`src/rtl/tlu_dut_rx_pkg.sv`:
```
// tlu_dut_rx_pkg
// Shared definitions for the TLU DUT-side receiver: receiver state encoding,
// width of the received trigger ID and width of the trigger/timestamp counters.
package tlu_dut_rx_pkg;

  localparam int TRIG_ID_W = 31;
  localparam int CNT_W     = 32;

  typedef enum logic [2:0] {
    ST_IDLE,
    ST_ACK,
    ST_CLK_LOW,
    ST_CLK_HIGH,
    ST_OUT
  } state_e;

endpackage

```
`src/rtl/tlu_in_sync.sv`:
```
// tlu_in_sync
// Two-flop synchroniser for the asynchronous TLU trigger/data line, followed by
// a one-sample history flop used as a glitch filter.
//   clk_i   in  system clock
//   rst_i   in  asynchronous active-high reset
//   line_i  in  raw asynchronous line
//   line_o  out synchronised line (second sync flop)
//   high_o  out two consecutive synchronised samples high
//   low_o   out two consecutive synchronised samples low
module tlu_in_sync (
  input  logic clk_i,
  input  logic rst_i,
  input  logic line_i,
  output logic line_o,
  output logic high_o,
  output logic low_o
);

  logic meta_q;
  logic sync_q;
  logic hist_q;

  always_ff @(posedge clk_i or posedge rst_i) begin
    if (rst_i) begin
      meta_q <= 1'b0;
      sync_q <= 1'b0;
      hist_q <= 1'b0;
    end else begin
      meta_q <= line_i;
      sync_q <= meta_q;
      hist_q <= sync_q;
    end
  end

  assign line_o = sync_q;
  assign high_o = sync_q & hist_q;
  assign low_o  = ~sync_q & ~hist_q;

endmodule

```
`src/rtl/tlu_dut_rx.sv`:
```
// tlu_dut_rx
// DUT-side receiver for the TLU trigger handshake: detects a trigger, raises
// BUSY, clocks the serial trigger ID in LSB first and hands it to a consumer
// under a VALID/READY handshake while holding BUSY as back-pressure.
//   SYS_CLK            in  system clock
//   SYS_RST            in  asynchronous active-high reset
//   ENABLE             in  accept new triggers
//   N_BITS_TRIGGER_ID  in  number of ID bits to clock out (0..31)
//   TLU_TRIGGER        in  asynchronous trigger / serial ID line
//   TLU_BUSY           out handshake busy
//   TLU_CLOCK          out ID shift clock
//   TRIG_ID            out received ID (bits above N read 0)
//   TRIG_ID_VALID      out ID available
//   TRIG_ID_READY      in  consumer accepts
//   TRIG_CNT           out accepted-trigger count
//   TIMESTAMP          out SYS_CLK count latched at acceptance
//                          (only with macro TLU_DUT_RX_TIMESTAMP_EN)
//
// state       | meaning
// ST_IDLE     | BUSY low, waiting for a filtered trigger while ENABLE is high
// ST_ACK      | BUSY high, waiting for the TLU to release the trigger line
// ST_CLK_LOW  | TLU_CLOCK low phase, CLK_DIV cycles
// ST_CLK_HIGH | TLU_CLOCK high phase, CLK_DIV cycles, bit sampled on last cycle
// ST_OUT      | ID presented with VALID, BUSY held until READY
module tlu_dut_rx
  import tlu_dut_rx_pkg::*;
#(
  parameter int CLK_DIV = 8,
  parameter int INV_IN  = 0
) (
  input  logic                 SYS_CLK,
  input  logic                 SYS_RST,
  input  logic                 ENABLE,
  input  logic [4:0]           N_BITS_TRIGGER_ID,
  input  logic                 TLU_TRIGGER,
  output logic                 TLU_BUSY,
  output logic                 TLU_CLOCK,
  output logic [TRIG_ID_W-1:0] TRIG_ID,
  output logic                 TRIG_ID_VALID,
  input  logic                 TRIG_ID_READY,
`ifdef TLU_DUT_RX_TIMESTAMP_EN
  output logic [CNT_W-1:0]     TIMESTAMP,
`endif
  output logic [CNT_W-1:0]     TRIG_CNT
);

  localparam logic       POL      = (INV_IN != 0);
  localparam logic [7:0] TMR_LOAD = 8'(CLK_DIV - 1);

  state_e               state_q, state_d;
  logic [7:0]           tmr_q, tmr_d;
  logic [4:0]           bit_q, bit_d;
  logic [4:0]           nbits_q, nbits_d;
  logic [TRIG_ID_W-1:0] id_q, id_d;
  logic [CNT_W-1:0]     cnt_q, cnt_d;
  logic                 busy_q, busy_d;
  logic                 tclk_q, tclk_d;

  logic trig_line;
  logic trig_high;
  logic trig_low;
  logic accept;

  tlu_in_sync u_sync (
    .clk_i  (SYS_CLK),
    .rst_i  (SYS_RST),
    .line_i (TLU_TRIGGER ^ POL),
    .line_o (trig_line),
    .high_o (trig_high),
    .low_o  (trig_low)
  );

  assign accept = (state_q == ST_IDLE) && ENABLE && trig_high;

  always_comb begin
    state_d = state_q;
    tmr_d   = tmr_q;
    bit_d   = bit_q;
    nbits_d = nbits_q;
    id_d    = id_q;
    cnt_d   = cnt_q;
    case (state_q)
      ST_IDLE: begin
        if (accept) begin
          state_d = ST_ACK;
          nbits_d = N_BITS_TRIGGER_ID;
          id_d    = '0;
          cnt_d   = cnt_q + 32'd1;
        end
      end
      ST_ACK: begin
        if (trig_low) begin
          if (nbits_q != 5'd0) begin
            state_d = ST_CLK_LOW;
            tmr_d   = TMR_LOAD;
            bit_d   = 5'd0;
          end else begin
            state_d = ST_OUT;
          end
        end
      end
      ST_CLK_LOW: begin
        if (tmr_q == 8'd0) begin
          state_d = ST_CLK_HIGH;
          tmr_d   = TMR_LOAD;
        end else begin
          tmr_d = tmr_q - 8'd1;
        end
      end
      ST_CLK_HIGH: begin
        if (tmr_q == 8'd0) begin
          id_d[bit_q] = trig_line;
          if (bit_q == nbits_q - 5'd1) begin
            state_d = ST_OUT;
          end else begin
            state_d = ST_CLK_LOW;
            tmr_d   = TMR_LOAD;
            bit_d   = bit_q + 5'd1;
          end
        end else begin
          tmr_d = tmr_q - 8'd1;
        end
      end
      ST_OUT: begin
        if (TRIG_ID_READY) begin
          state_d = ST_IDLE;
        end
      end
      default: state_d = ST_IDLE;
    endcase
    // BUSY/CLOCK are registered from the next state so the TLU sees clean edges.
    busy_d = (state_d != ST_IDLE);
    tclk_d = (state_d == ST_CLK_HIGH);
  end

  always_ff @(posedge SYS_CLK or posedge SYS_RST) begin
    if (SYS_RST) begin
      state_q <= ST_IDLE;
      tmr_q   <= '0;
      bit_q   <= '0;
      nbits_q <= '0;
      id_q    <= '0;
      cnt_q   <= '0;
      busy_q  <= 1'b0;
      tclk_q  <= 1'b0;
    end else begin
      state_q <= state_d;
      tmr_q   <= tmr_d;
      bit_q   <= bit_d;
      nbits_q <= nbits_d;
      id_q    <= id_d;
      cnt_q   <= cnt_d;
      busy_q  <= busy_d;
      tclk_q  <= tclk_d;
    end
  end

`ifdef TLU_DUT_RX_TIMESTAMP_EN
  logic [CNT_W-1:0] ts_free_q;
  logic [CNT_W-1:0] ts_lat_q;

  always_ff @(posedge SYS_CLK or posedge SYS_RST) begin
    if (SYS_RST) begin
      ts_free_q <= '0;
      ts_lat_q  <= '0;
    end else begin
      ts_free_q <= ts_free_q + 32'd1;
      if (accept) begin
        ts_lat_q <= ts_free_q;
      end
    end
  end

  assign TIMESTAMP = ts_lat_q;
`endif

  assign TLU_BUSY      = busy_q ^ POL;
  assign TLU_CLOCK     = tclk_q ^ POL;
  assign TRIG_ID       = id_q;
  assign TRIG_ID_VALID = (state_q == ST_OUT);
  assign TRIG_CNT      = cnt_q;

endmodule

```
`config.mk`:
```
export PLATFORM = asap7
export DESIGN_NAME = tlu_dut_rx
export DESIGN_NICKNAME = d
export VERILOG_FILES = /design/src/rtl/tlu_dut_rx_pkg.sv /design/src/rtl/tlu_in_sync.sv /design/src/rtl/tlu_dut_rx.sv
export SDC_FILE = /design/constraint.sdc
export NUM_CORES = 1
export LEC_CHECK = 0
export BUFFER_PORTS_ARGS = -buffer_cell BUFx2_ASAP7_75t_R
export CORE_MARGIN = 1
export CORE_UTILIZATION = 60
export CORNER = TC
export CTS_BUF_LIST = BUFx8_ASAP7_75t_R
export DETAILED_ROUTE_END_ITERATION = 8
export MAX_ROUTING_LAYER = M5
export PLACE_DENSITY = 0.84
export SYNTH_ARGS = -nofsm -noshare
export SYNTH_HDL_FRONTEND = slang
export SYNTH_HIERARCHICAL = 1
export SYNTH_MINIMUM_KEEP_SIZE = 0
export SYNTH_SLANG_ARGS = --single-unit
```
`constraint.sdc`:
```
# times in ps, capacitances in fF
create_clock -name SYS_CLK -period 415 [get_ports SYS_CLK]
set_input_delay 62.25 -clock SYS_CLK [delete_from_list [all_inputs] [get_ports SYS_CLK]]
set_output_delay 62.25 -clock SYS_CLK [all_outputs]
set_load 2 [all_outputs]
```
==> impl_metrics.csv, run 1 <==
group,metric,value,unit
clock_tree,cts_made_buffers,9,
grt,grt_pass1_vias,4613,
grt,gr-usage-m2,22.5,%
finish,area_delta_synth_final,18.6,%
synthesis,synth_area,69.4,sq um
floorplan,die_x,12.8,um
grt,grt_util_m3,21.4,%
routing,dr_wl_m4,136,um
finish,drive_above_1_share,27.1,%
finish,final_nets,651,
clock_tree,cts.clk_slew.worst_paths,17,ps
timing,hold_viol,0,
placement,placed_area,80.1,sq um
routing,drtIter0Drc,158,
worst_hold_path,hp-class,"in2reg",
routing,dr_wl_m3,694,um
grt,top_usage_layer,"M2",
routing,vias,4971,
critical_path,critPathCaptureType,"flip-flop",
clock_tree,ctsHoldBuffers,0,
routing,wirelength_m2,440,um
routing,route.detailed.drc,0,
routing,drt-pass1-iter-count,4,
clock_tree,cts_resized,0,
finish,stdcell_area,82.2,sq um
run_status,status,"finished, final reports clean",
timing,final-setup-viol-count,0,
timing,rsz0062_at_grt,"no",
clock_tree,root_buffer,"BUFx8",
grt,m4_usage,2.87,%
grt,grt_max_degree,53,
floorplan,rows,39,
floorplan,die_h,12.8,um
synthesis,synth_cell_types,35,
synthesis,synthTopCellsByArea,"DFFASRHQNx1, AO21x1, XNOR2x2",
critical_path,cp-start-kind,"flip-flop",
synthesis,synth_top_area_share,48.6,%
clock_tree,htreeDepth,3,
floorplan,start_util,61.6,%
timing,fin_tns_setup,0,ps
timing,clock.fmax,2730,MHz
synthesis,yosysWarnings,33,
synthesis,synth_area_leader_cell,"DFFASRHQNx1",
placement,hpwl,980,um
placement,gp_congestion,0.654,
timing,relSlewSlack,33.8,%
critical_path,crit_type,"reg2reg",
floorplan,dieArea,163,sq um
timing,skew,3.44,ps
clock_tree,postCtsSetupBuffers,0,
routing,vias_per_cell,6.87,
clock_tree,clk_latency,55,ps
timing,min_period_over_period,88.1,%
routing,drtAntennaViolNets,0,
power,ir_worst_vdd,0.00573,V
critical_path,crit_required,464,ps
synthesis,synthCells,481,
placement,io_buffers,75,
clock_tree,cts_tree,"built",
critical_path,regToRegSetupSlack,49,ps
timing,period_minus_slack,366,ps
routing,wl_per_cell,1.81,um
floorplan,core,113,sq um
timing,drv_slew,0,
clock_tree,clock_path_buffers,2,
power,static-leakage-power,60.6,nW
critical_path,arrival,414,ps
clock_tree,numClockSinks,89,
synthesis,synthArstFlopShare,100,%
finish,antennaDiodeCount,0,
power,powerDensity,9540,nW/um^2
routing,wirelength,1310,um
grt,grt.total_usage,13.3,%
synthesis,syn_area_per_cell,0.144,sq um
synthesis,yosys_register_bits,89,
timing,worstMarginPinSlew,212,ps
grt,grt_pass1_wl,2170,um
floorplan,io-pin-count,76,
synthesis,synth_seq_area_share,48.6,%
flow_run,cap_violations,0,
synthesis,synth_ff_type,"DFFASRHQNx1",
grt,grt_overflow,0,
critical_path,path_max_fanout,31,
==> final cells by class <==
| cell class | instances | area, sq um |
|---|---|---|
| flip-flops and latches | 89 | 33.7 |
| clock buffers | 9 | 1.57 |
| tie cells | 89 | 3.89 |
| clock inverters | 7 | 0.554 |
| repair buffers | 81 | 6.05 |
| well taps | 78 | 2.27 |
| fillers | 552 | 30.3 |
| inverters | 86 | 3.81 |
| multi-input cells | 285 | 30.4 |
==> cell usage in the layout (no fill, tap or decap), types with 2 or more instances in the layout <==
| cell type | synthesis | layout |
|---|---|---|
| OA211x2 | 2 | 2 |
| AOI21x1 | 19 | 19 |
| BUFx8 | 0 | 9 |
| NOR2x1 | 11 | 11 |
| OR2x2 | 7 | 7 |
| INVx3 | 1 | 5 |
| XNOR2x2 | 27 | 27 |
| AND2x2 | 20 | 20 |
| BUFx3 | 1 | 5 |
| OR5x1 | 8 | 8 |
| AND4x1 | 4 | 4 |
| OAI21x1 | 8 | 8 |
| DFFASRHQNx1 | 89 | 89 |
| AO22x1 | 3 | 3 |
| AND3x1 | 19 | 19 |
| INVx4 | 0 | 3 |
| OR4x1 | 12 | 12 |
| BUFx2 | 18 | 75 |
| XOR2x2 | 3 | 3 |
| NAND2x1 | 29 | 29 |
| AO21x1 | 51 | 51 |
| XNOR2x1 | 2 | 2 |
| OA21x2 | 11 | 11 |
| OR3x1 | 19 | 19 |
| INVx1 | 85 | 84 |
| NOR3x1 | 2 | 2 |
| TIEHIx1 | 2 | 89 |
| AND5x1 | 2 | 2 |
| AO32x1 | 18 | 18 |
==> per-stage QoR <==
step                utilization [%]  hold WS, ps  cells  power [W]  setup slack (ps)
floorplan                         -         46.6    568   0.000559              59.7
global placement               71.2         47.6    708   0.000608              66.8
detailed placement             71.2         49.1    708   0.000615              61.3
CTS                            73.1         7.08    724   0.000785              59.8
global route                   73.1         4.93    724   0.000814              41.3
finish                         73.1         7.99    724   0.000785              49.3
==> power breakdown <==
group	leakage [nW]	internal, W	switching, W	total [W]
sequential	14.2	0.000254	0.0000507	0.000305
combinational	43.7	0.000151	0.000155	0.000306
clock	2.76	0.0000811	0.0000926	0.000174
==> final timing paths <==
kind	from	end	cells past startpoint
hold reg to reg	u_sync/meta_q	u_sync/line_o	1
max in group asynchronous	SYS_RST	TRIG_ID[20]	3
hold / removal	TLU_TRIGGER	u_sync/meta_q	1
setup / recovery	state_q[1]	TRIG_ID[19]	6
setup reg to reg	state_q[1]	TRIG_ID[19]	6
min in group asynchronous	SYS_RST	u_sync/hist_q	2
==> registers in the layout, indices dropped and copies added, names as in the netlist <==
register / cells
TRIG_CNT: 32
TRIG_ID: 31
tmr_q: 8
bit_q: 5
nbits_q: 5
state_q: 3
TLU_BUSY: 1
TLU_CLOCK: 1
u_sync/hist_q: 1
u_sync/line_o: 1
u_sync/meta_q: 1
==> critical path, cell delays in order (launching register included) <==
cell and delay [ps]:
DFFASRHQNx1 97, INVx1 49, AND5x1 57, OR2x2 27
BUFx3 57, AOI21x1 27, AO21x1 27
==> cells in the mapped netlist, types with 11 or more instances <==
cell type    instances
AND3x1              19
AOI21x1             19
NOR2x1              11
OR3x1               19
BUFx2               18
AO21x1              51
AND2x2              20
AO32x1              18
OR4x1               12
NAND2x1             29
INVx1               85
DFFASRHQNx1         89
XNOR2x2             27
OA21x2              11
==> cell families (layout without fill, tap and decap cells) <==
logic type	Yosys count	count (layout)	share of synthesized area, %
DFF	89	89	48.6
xor gates and xnor gates	32	32	7.44
buffers and inverters	105	183	7.48
and+or+nand+nor	135	135	18.1
AOI/OAI and AO/OA	118	118	18.2
other	2	89	0.126
==> per-layer routing <==
metal | vias up | part of all wire, %
M7 | - | 0
M6 | 0 | 0
M5 | 0 | 3.0
M4 | 51 | 10
M3 | 354 | 53
M2 | 2729 | 34
M1 | 1837 | -
Power figures use the tool's default switching activity.
==> inputs of run 2 (changes only) <==
Settings changed: CORE_UTILIZATION 60 to 64, PLACE_DENSITY 0.84 to 0.89.
Clock period 415 ps to 425 ps, I/O delays scaled along.
==> run 2 against run 1 <==
- clock skew rose by 0.35 ps
- clock-buffer cell count is 1 higher
- sequential share of layout area about the same
- largest power group unchanged
- highest routed layer unchanged
- global-route usage rose by 0.71 points
- critical path type unchanged
- sequential power down 3%
- sequential cell count is the same
==> impl_metrics.csv, run 2 (synthesis results as in run 1) <==
group,metric,value,unit
run_status,status,"finished, final reports clean",
critical_path,r2r-start,"TRIG_CNT[3]",
routing,vias,5043,
floorplan,dieArea,154,sq um
clock_tree,cts_made_buffers,9,
critical_path,critPathCaptureType,"flip-flop",
clock_tree,cts_tree,"built",
worst_hold_path,holdPathEnd,"u_sync/meta_q",
routing,drtIter0Drc,111,
timing,hold_viol,0,
critical_path,cp-start-kind,"flip-flop",
finish,fin_cells,721,
worst_hold_path,worstHoldPathCells,1,
grt,grt_max_degree,46,
placement,place_inst,706,
clock_tree,postCtsSetupBuffers,0,
timing,relSlewSlack,38.7,%
clock_tree,cts_resized,0,
grt,grt.total_usage,14.0,%
worst_hold_path,min_from,"TLU_TRIGGER",
clock_tree,root_buffer,"BUFx8",
timing,worstMarginPinSlew,196,ps
placement,io_buffers,75,
critical_path,regToRegSetupSlack,49,ps
clock_tree,ctsHoldBuffers,0,
placement,hpwl,960,um
power,power,0.000769,W
floorplan,io-pin-count,76,
clock_tree,clock_path_buffers,2,
grt,grt_overflow,0,
critical_path,crit_required,460,ps
critical_path,arrival,411,ps
grt,grt_pass1_wl,2140,um
timing,min_period_over_period,88.5,%
timing,rsz0062_at_grt,"no",
timing,fin_tns_setup,0,ps
power,ir_worst_vdd,0.00518,V
routing,wl_per_cell,1.86,um
critical_path,ff2ff_path_depth,6,
critical_path,regToRegEndpoint,"TRIG_CNT[31]",
routing,wirelength,1340,um
finish,fillerInstances,522,
power,static-leakage-power,60.7,nW
routing,drtAntennaViolNets,0,
grt,grt_pass1_vias,4558,
timing,period_minus_slack,376,ps
routing,dr_wl_m3,693,um
power,powerDensity,9360,nW/um^2
finish,final_cell_mix,"DFFASRHQNx1, TIEHIx1, INVx1",
timing,fin_hold_ws,8.86,ps
finish,drive_above_1_share,26.8,%
routing,dr_wl_m4,155,um
critical_path,crit_type,"reg2reg",
finish,antennaDiodeCount,0,
finish,area_delta_synth_final,18.5,%
timing,clock.fmax,2660,MHz
routing,vias_per_cell,6.99,
routing,wirelength_m2,453,um
clock_tree,cts.clk_slew.worst_paths,18,ps
timing,skew,3.79,ps
finish,largest_reg_flops,32,
clock_tree,htreeDepth,3,
finish,final_nets,651,
floorplan,die_h,12.4,um
placement,gp_congestion,0.632,
floorplan,rows,38,
clock_tree,numClockSinks,89,
floorplan,start_util,65.2,%
clock_tree,clk_latency,55,ps
critical_path,path_max_fanout,7,
routing,route.detailed.drc,0,
floorplan,die_x,12.4,um
flow_run,cap_violations,0,
routing,drt-pass1-iter-count,4,
timing,drv_slew,0,
floorplan,core,106,sq um
timing,final-setup-viol-count,0,
worst_hold_path,hp-class,"in2reg",
run 2: cell types whose count changed in the layout (fill, tap and decap cells not counted), sizes merged:
cell	change
BUF	+1
INV	-2
run 2: worst max path at each step:
stage	slack (ps)	cells after the start	startpoint	to
finish	49	6	TRIG_CNT[3]	TRIG_CNT[31]
global route	44	6	TRIG_CNT[3]	TRIG_CNT[31]
CTS	52	6	TRIG_CNT[3]	TRIG_CNT[31]
detailed placement	49	6	TRIG_CNT[3]	TRIG_CNT[31]
global placement	56	6	TRIG_CNT[3]	TRIG_CNT[31]
floorplan	70	7	TRIG_CNT[3]	TRIG_CNT[31]
run 2: report_power, final:
group          total [W]  internal, W  switching [W]
sequential      0.000297     0.000248      0.0000487
clock           0.000172    0.0000851      0.0000870
combinational   0.000300     0.000145       0.000155
total           0.000769     0.000478       0.000291
run 2: metal layers:
metal | track usage [%] | up-vias | part of all wire (%)
M7 | - | - | 0
M6 | - | 0 | 0
M5 | 3.16 | 0 | 2.8
M4 | 2.39 | 40 | 12
M3 | 22.6 | 393 | 52
M2 | 24.1 | 2774 | 34
M1 | - | 1836 | -
run 2: per-stage QoR:
step	utilization [%]	instance area, sq um	worst slack, ps
after floorplan	-	73.2	69.7
after global placement	75.3	80.1	56.5
final	77.3	82.2	49.0
after CTS	77.3	82.2	51.7
after detailed placement	75.3	80.1	48.9
after global routing	77.3	82.2	44.0
run 2: area by class of cell:
| cell class | instances | area (sq um) | area share, % |
|---|---|---|---|
| Sequential cell | 89 | 33.7 | 41.0 |
| Clock buffer | 10 | 1.75 | 2.13 |
| Multi-Input combinational cell | 285 | 30.4 | 36.9 |
| Tie cell | 89 | 3.89 | 4.74 |
| Clock inverter | 5 | 0.394 | 0.479 |
| Timing Repair Buffer | 81 | 6.05 | 7.36 |
| Inverter | 86 | 3.81 | 4.63 |
| Tap cell | 76 | 2.22 | 2.70 |
run 2: worst max-delay path: stages, from the launching register on:
cell	delay, ps
DFFASRHQNx1	73
OR4x1	45
OR5x1	71
OR4x1	63
OR5x1	60
NOR2x1	18
XNOR2x1	24
==> inputs of run 3 (changes only) <==
Settings changed: CORE_UTILIZATION 64 to 54, PLACE_DENSITY 0.89 to 0.8.
Clock period 425 ps to 320 ps, I/O delays scaled along.
==> run 3 against run 2 <==
- the flow now finishes with violations (setup timing)
- first-iteration DRC count rose by 8.1%
- clock power rose by 31%
- hold slack improved by 1.7 ps
- clock-buffer cell count did not move
- via count fell by 0.14%
- highest routed layer unchanged
==> impl_metrics.csv, run 3 (synthesis results as in run 1) <==
group,metric,value,unit
power,pwr-share-clk,21.4,%
timing,drv_slew,0,
timing,final-setup-viol-count,2,
grt,grt_overflow,0,
routing,route.detailed.drc,0,
critical_path,cp-start-kind,"flip-flop",
routing,wirelength,1340,um
placement,place_inst,755,
clock_tree,cts.clk_slew.worst_paths,17,ps
placement,io_buffers,75,
run_status,status,"finished with violations",
power,switching_share,36.8,%
routing,vias,5036,
floorplan,dieArea,178,sq um
run_status,violations,"setup timing",
clock_tree,cts_made_buffers,9,
grt,grt.total_usage,12.4,%
power,combPwrFrac,42.8,%
critical_path,arrival,359,ps
floorplan,io-pin-count,76,
critical_path,crit_type,"reg2reg",
routing,wl_per_cell,1.73,um
power,ir_worst_vdd,0.00823,V
critical_path,slowest_delay,61,ps
clock_tree,numClockSinks,89,
floorplan,die_x,13.3,um
finish,fin_cells,776,
clock_tree,root_buffer,"BUFx8",
routing,drtIter0Drc,120,
clock_tree,clock_path_buffers,2,
power,switchingPower,0.000386,W
finish,area_delta_synth_final,25.1,%
timing,rsz0062_at_grt,"yes",
floorplan,die_h,13.3,um
critical_path,crit_family,"simple AND/OR/NAND/NOR gates",
power,p_int,0.000664,W
flow_run,cap_violations,0,
floorplan,rows,41,
clock_tree,cts_tree,"built",
grt,grt_max_degree,56,
routing,vias_per_cell,6.49,
routing,drt-pass1-iter-count,4,
clock_tree,htreeDepth,3,
placement,hpwl,1020,um
timing,period_minus_slack,323,ps
timing,fin_ws,-3.16,ps
timing,min_period_over_period,101,%
grt,grt_pass1_wl,2200,um
critical_path,cp_num_buf_inv,0,
routing,drtAntennaViolNets,0,
critical_path,critPathCaptureType,"flip-flop",
finish,final_nets,699,
power,powerDensity,12100,nW/um^2
finish,drive_above_1_share,32.3,%
power,static-leakage-power,69.4,nW
finish,final_util,69.4,%
timing,fin_tns_setup,-4.03,ps
clock_tree,clk_latency,55,ps
power,p_seq_share,35.9,%
critical_path,path_max_fanout,4,
placement,gp_congestion,0.646,
finish,antennaDiodeCount,0,
worst_hold_path,hp-class,"in2reg",
finish,final_cell_mix,"DFFASRHQNx1, TIEHIx1, INVx1",
critical_path,cp_slowest_cell,"DFFASRHQNx1",
finish,largest_reg_flops,32,
timing,skew,3.34,ps
critical_path,crit_required,356,ps
timing,clock.fmax,3090,MHz
timing,hold_viol,0,
floorplan,core,125,sq um
timing,worstMarginPinSlew,171,ps
timing,relSlewSlack,46.5,%
grt,grt_pass1_vias,4674,
floorplan,start_util,55.5,%
critical_path,cp_cell_sequence,"OR4x1, OR5x1, OR4x1, OR5x1, NOR2x1, XNOR2x1",
run 3: cell count changes in the layout (fill, tap and decap cells not counted), sizes merged:
| cell | previous run | this run |
|---|---|---|
| INV | 91 | 92 |
| BUF | 91 | 139 |
run 3: path summary, 6_finish.rpt:
check / from / to / slack, ps / cells past startpoint
min in group asynchronous: SYS_RST / u_sync/meta_q / 14 / 3
hold reg to reg: u_sync/meta_q / u_sync/line_o / 48 / 1
setup reg to reg: TRIG_CNT[1] / TRIG_CNT[31] / -3 / 6
max in group asynchronous: SYS_RST / TRIG_ID[28] / 214 / 4
setup / recovery: TRIG_CNT[1] / TRIG_CNT[31] / -3 / 6
hold / removal: TLU_TRIGGER / u_sync/meta_q / 11 / 2
run 3: power groups by stage:
stage | sequential [W] | clock, W | combinational, W
CTS | 0.000377 | 0.000227 | 0.000449
global route | 0.000380 | 0.000238 | 0.000471
global placement | 0.000381 | 0 | 0.000441
floorplan | 0.000391 | 0 | 0.000335
detailed placement | 0.000383 | 0 | 0.000447
finish | 0.000377 | 0.000225 | 0.000449
run 3: stage by stage:
step	power (W)	instance area [sq um]	setup slack, ps	hold WS [ps]
after global placement	0.000822	84.2	-10.6	47.2
after global routing	0.00109	86.8	-9.64	8.37
final	0.00105	86.8	-3.16	10.5
after detailed placement	0.000830	84.2	-16.3	48.4
after floorplan	0.000726	73.3	-35.3	33.5
after CTS	0.00105	86.6	-5.14	10.3
run 3: final cells by class:
class                           count  area (sq um)
Sequential cell                    89          33.7
Timing Repair Buffer              129          10.3
Inverter                           86          3.81
Clock inverter                      6         0.408
Tie cell                           89          3.89
Tap cell                           82          2.39
Clock buffer                       10          1.75
Fill cell                         634          38.2
Multi-Input combinational cell    285          30.5
run 3: what timing repair did:
item / CTS / global route
setup buffers: 1 / 2
pin swaps: 3 / 2
cloned: 0 / 0
hold buffers: 2 / 0
resized for setup: 0 / 1
hold endpoints to repair: 4 / 0
setup endpoints to repair: 6 / 8
run 3: metal layers:
layer | wire [um] | GRT usage [%]
M5 | 30 | 2.34
M3 | 700 | 19.5
M7 | 0 | -
M4 | 124 | 3.24
M2 | 488 | 21.5
M6 | 0 | -
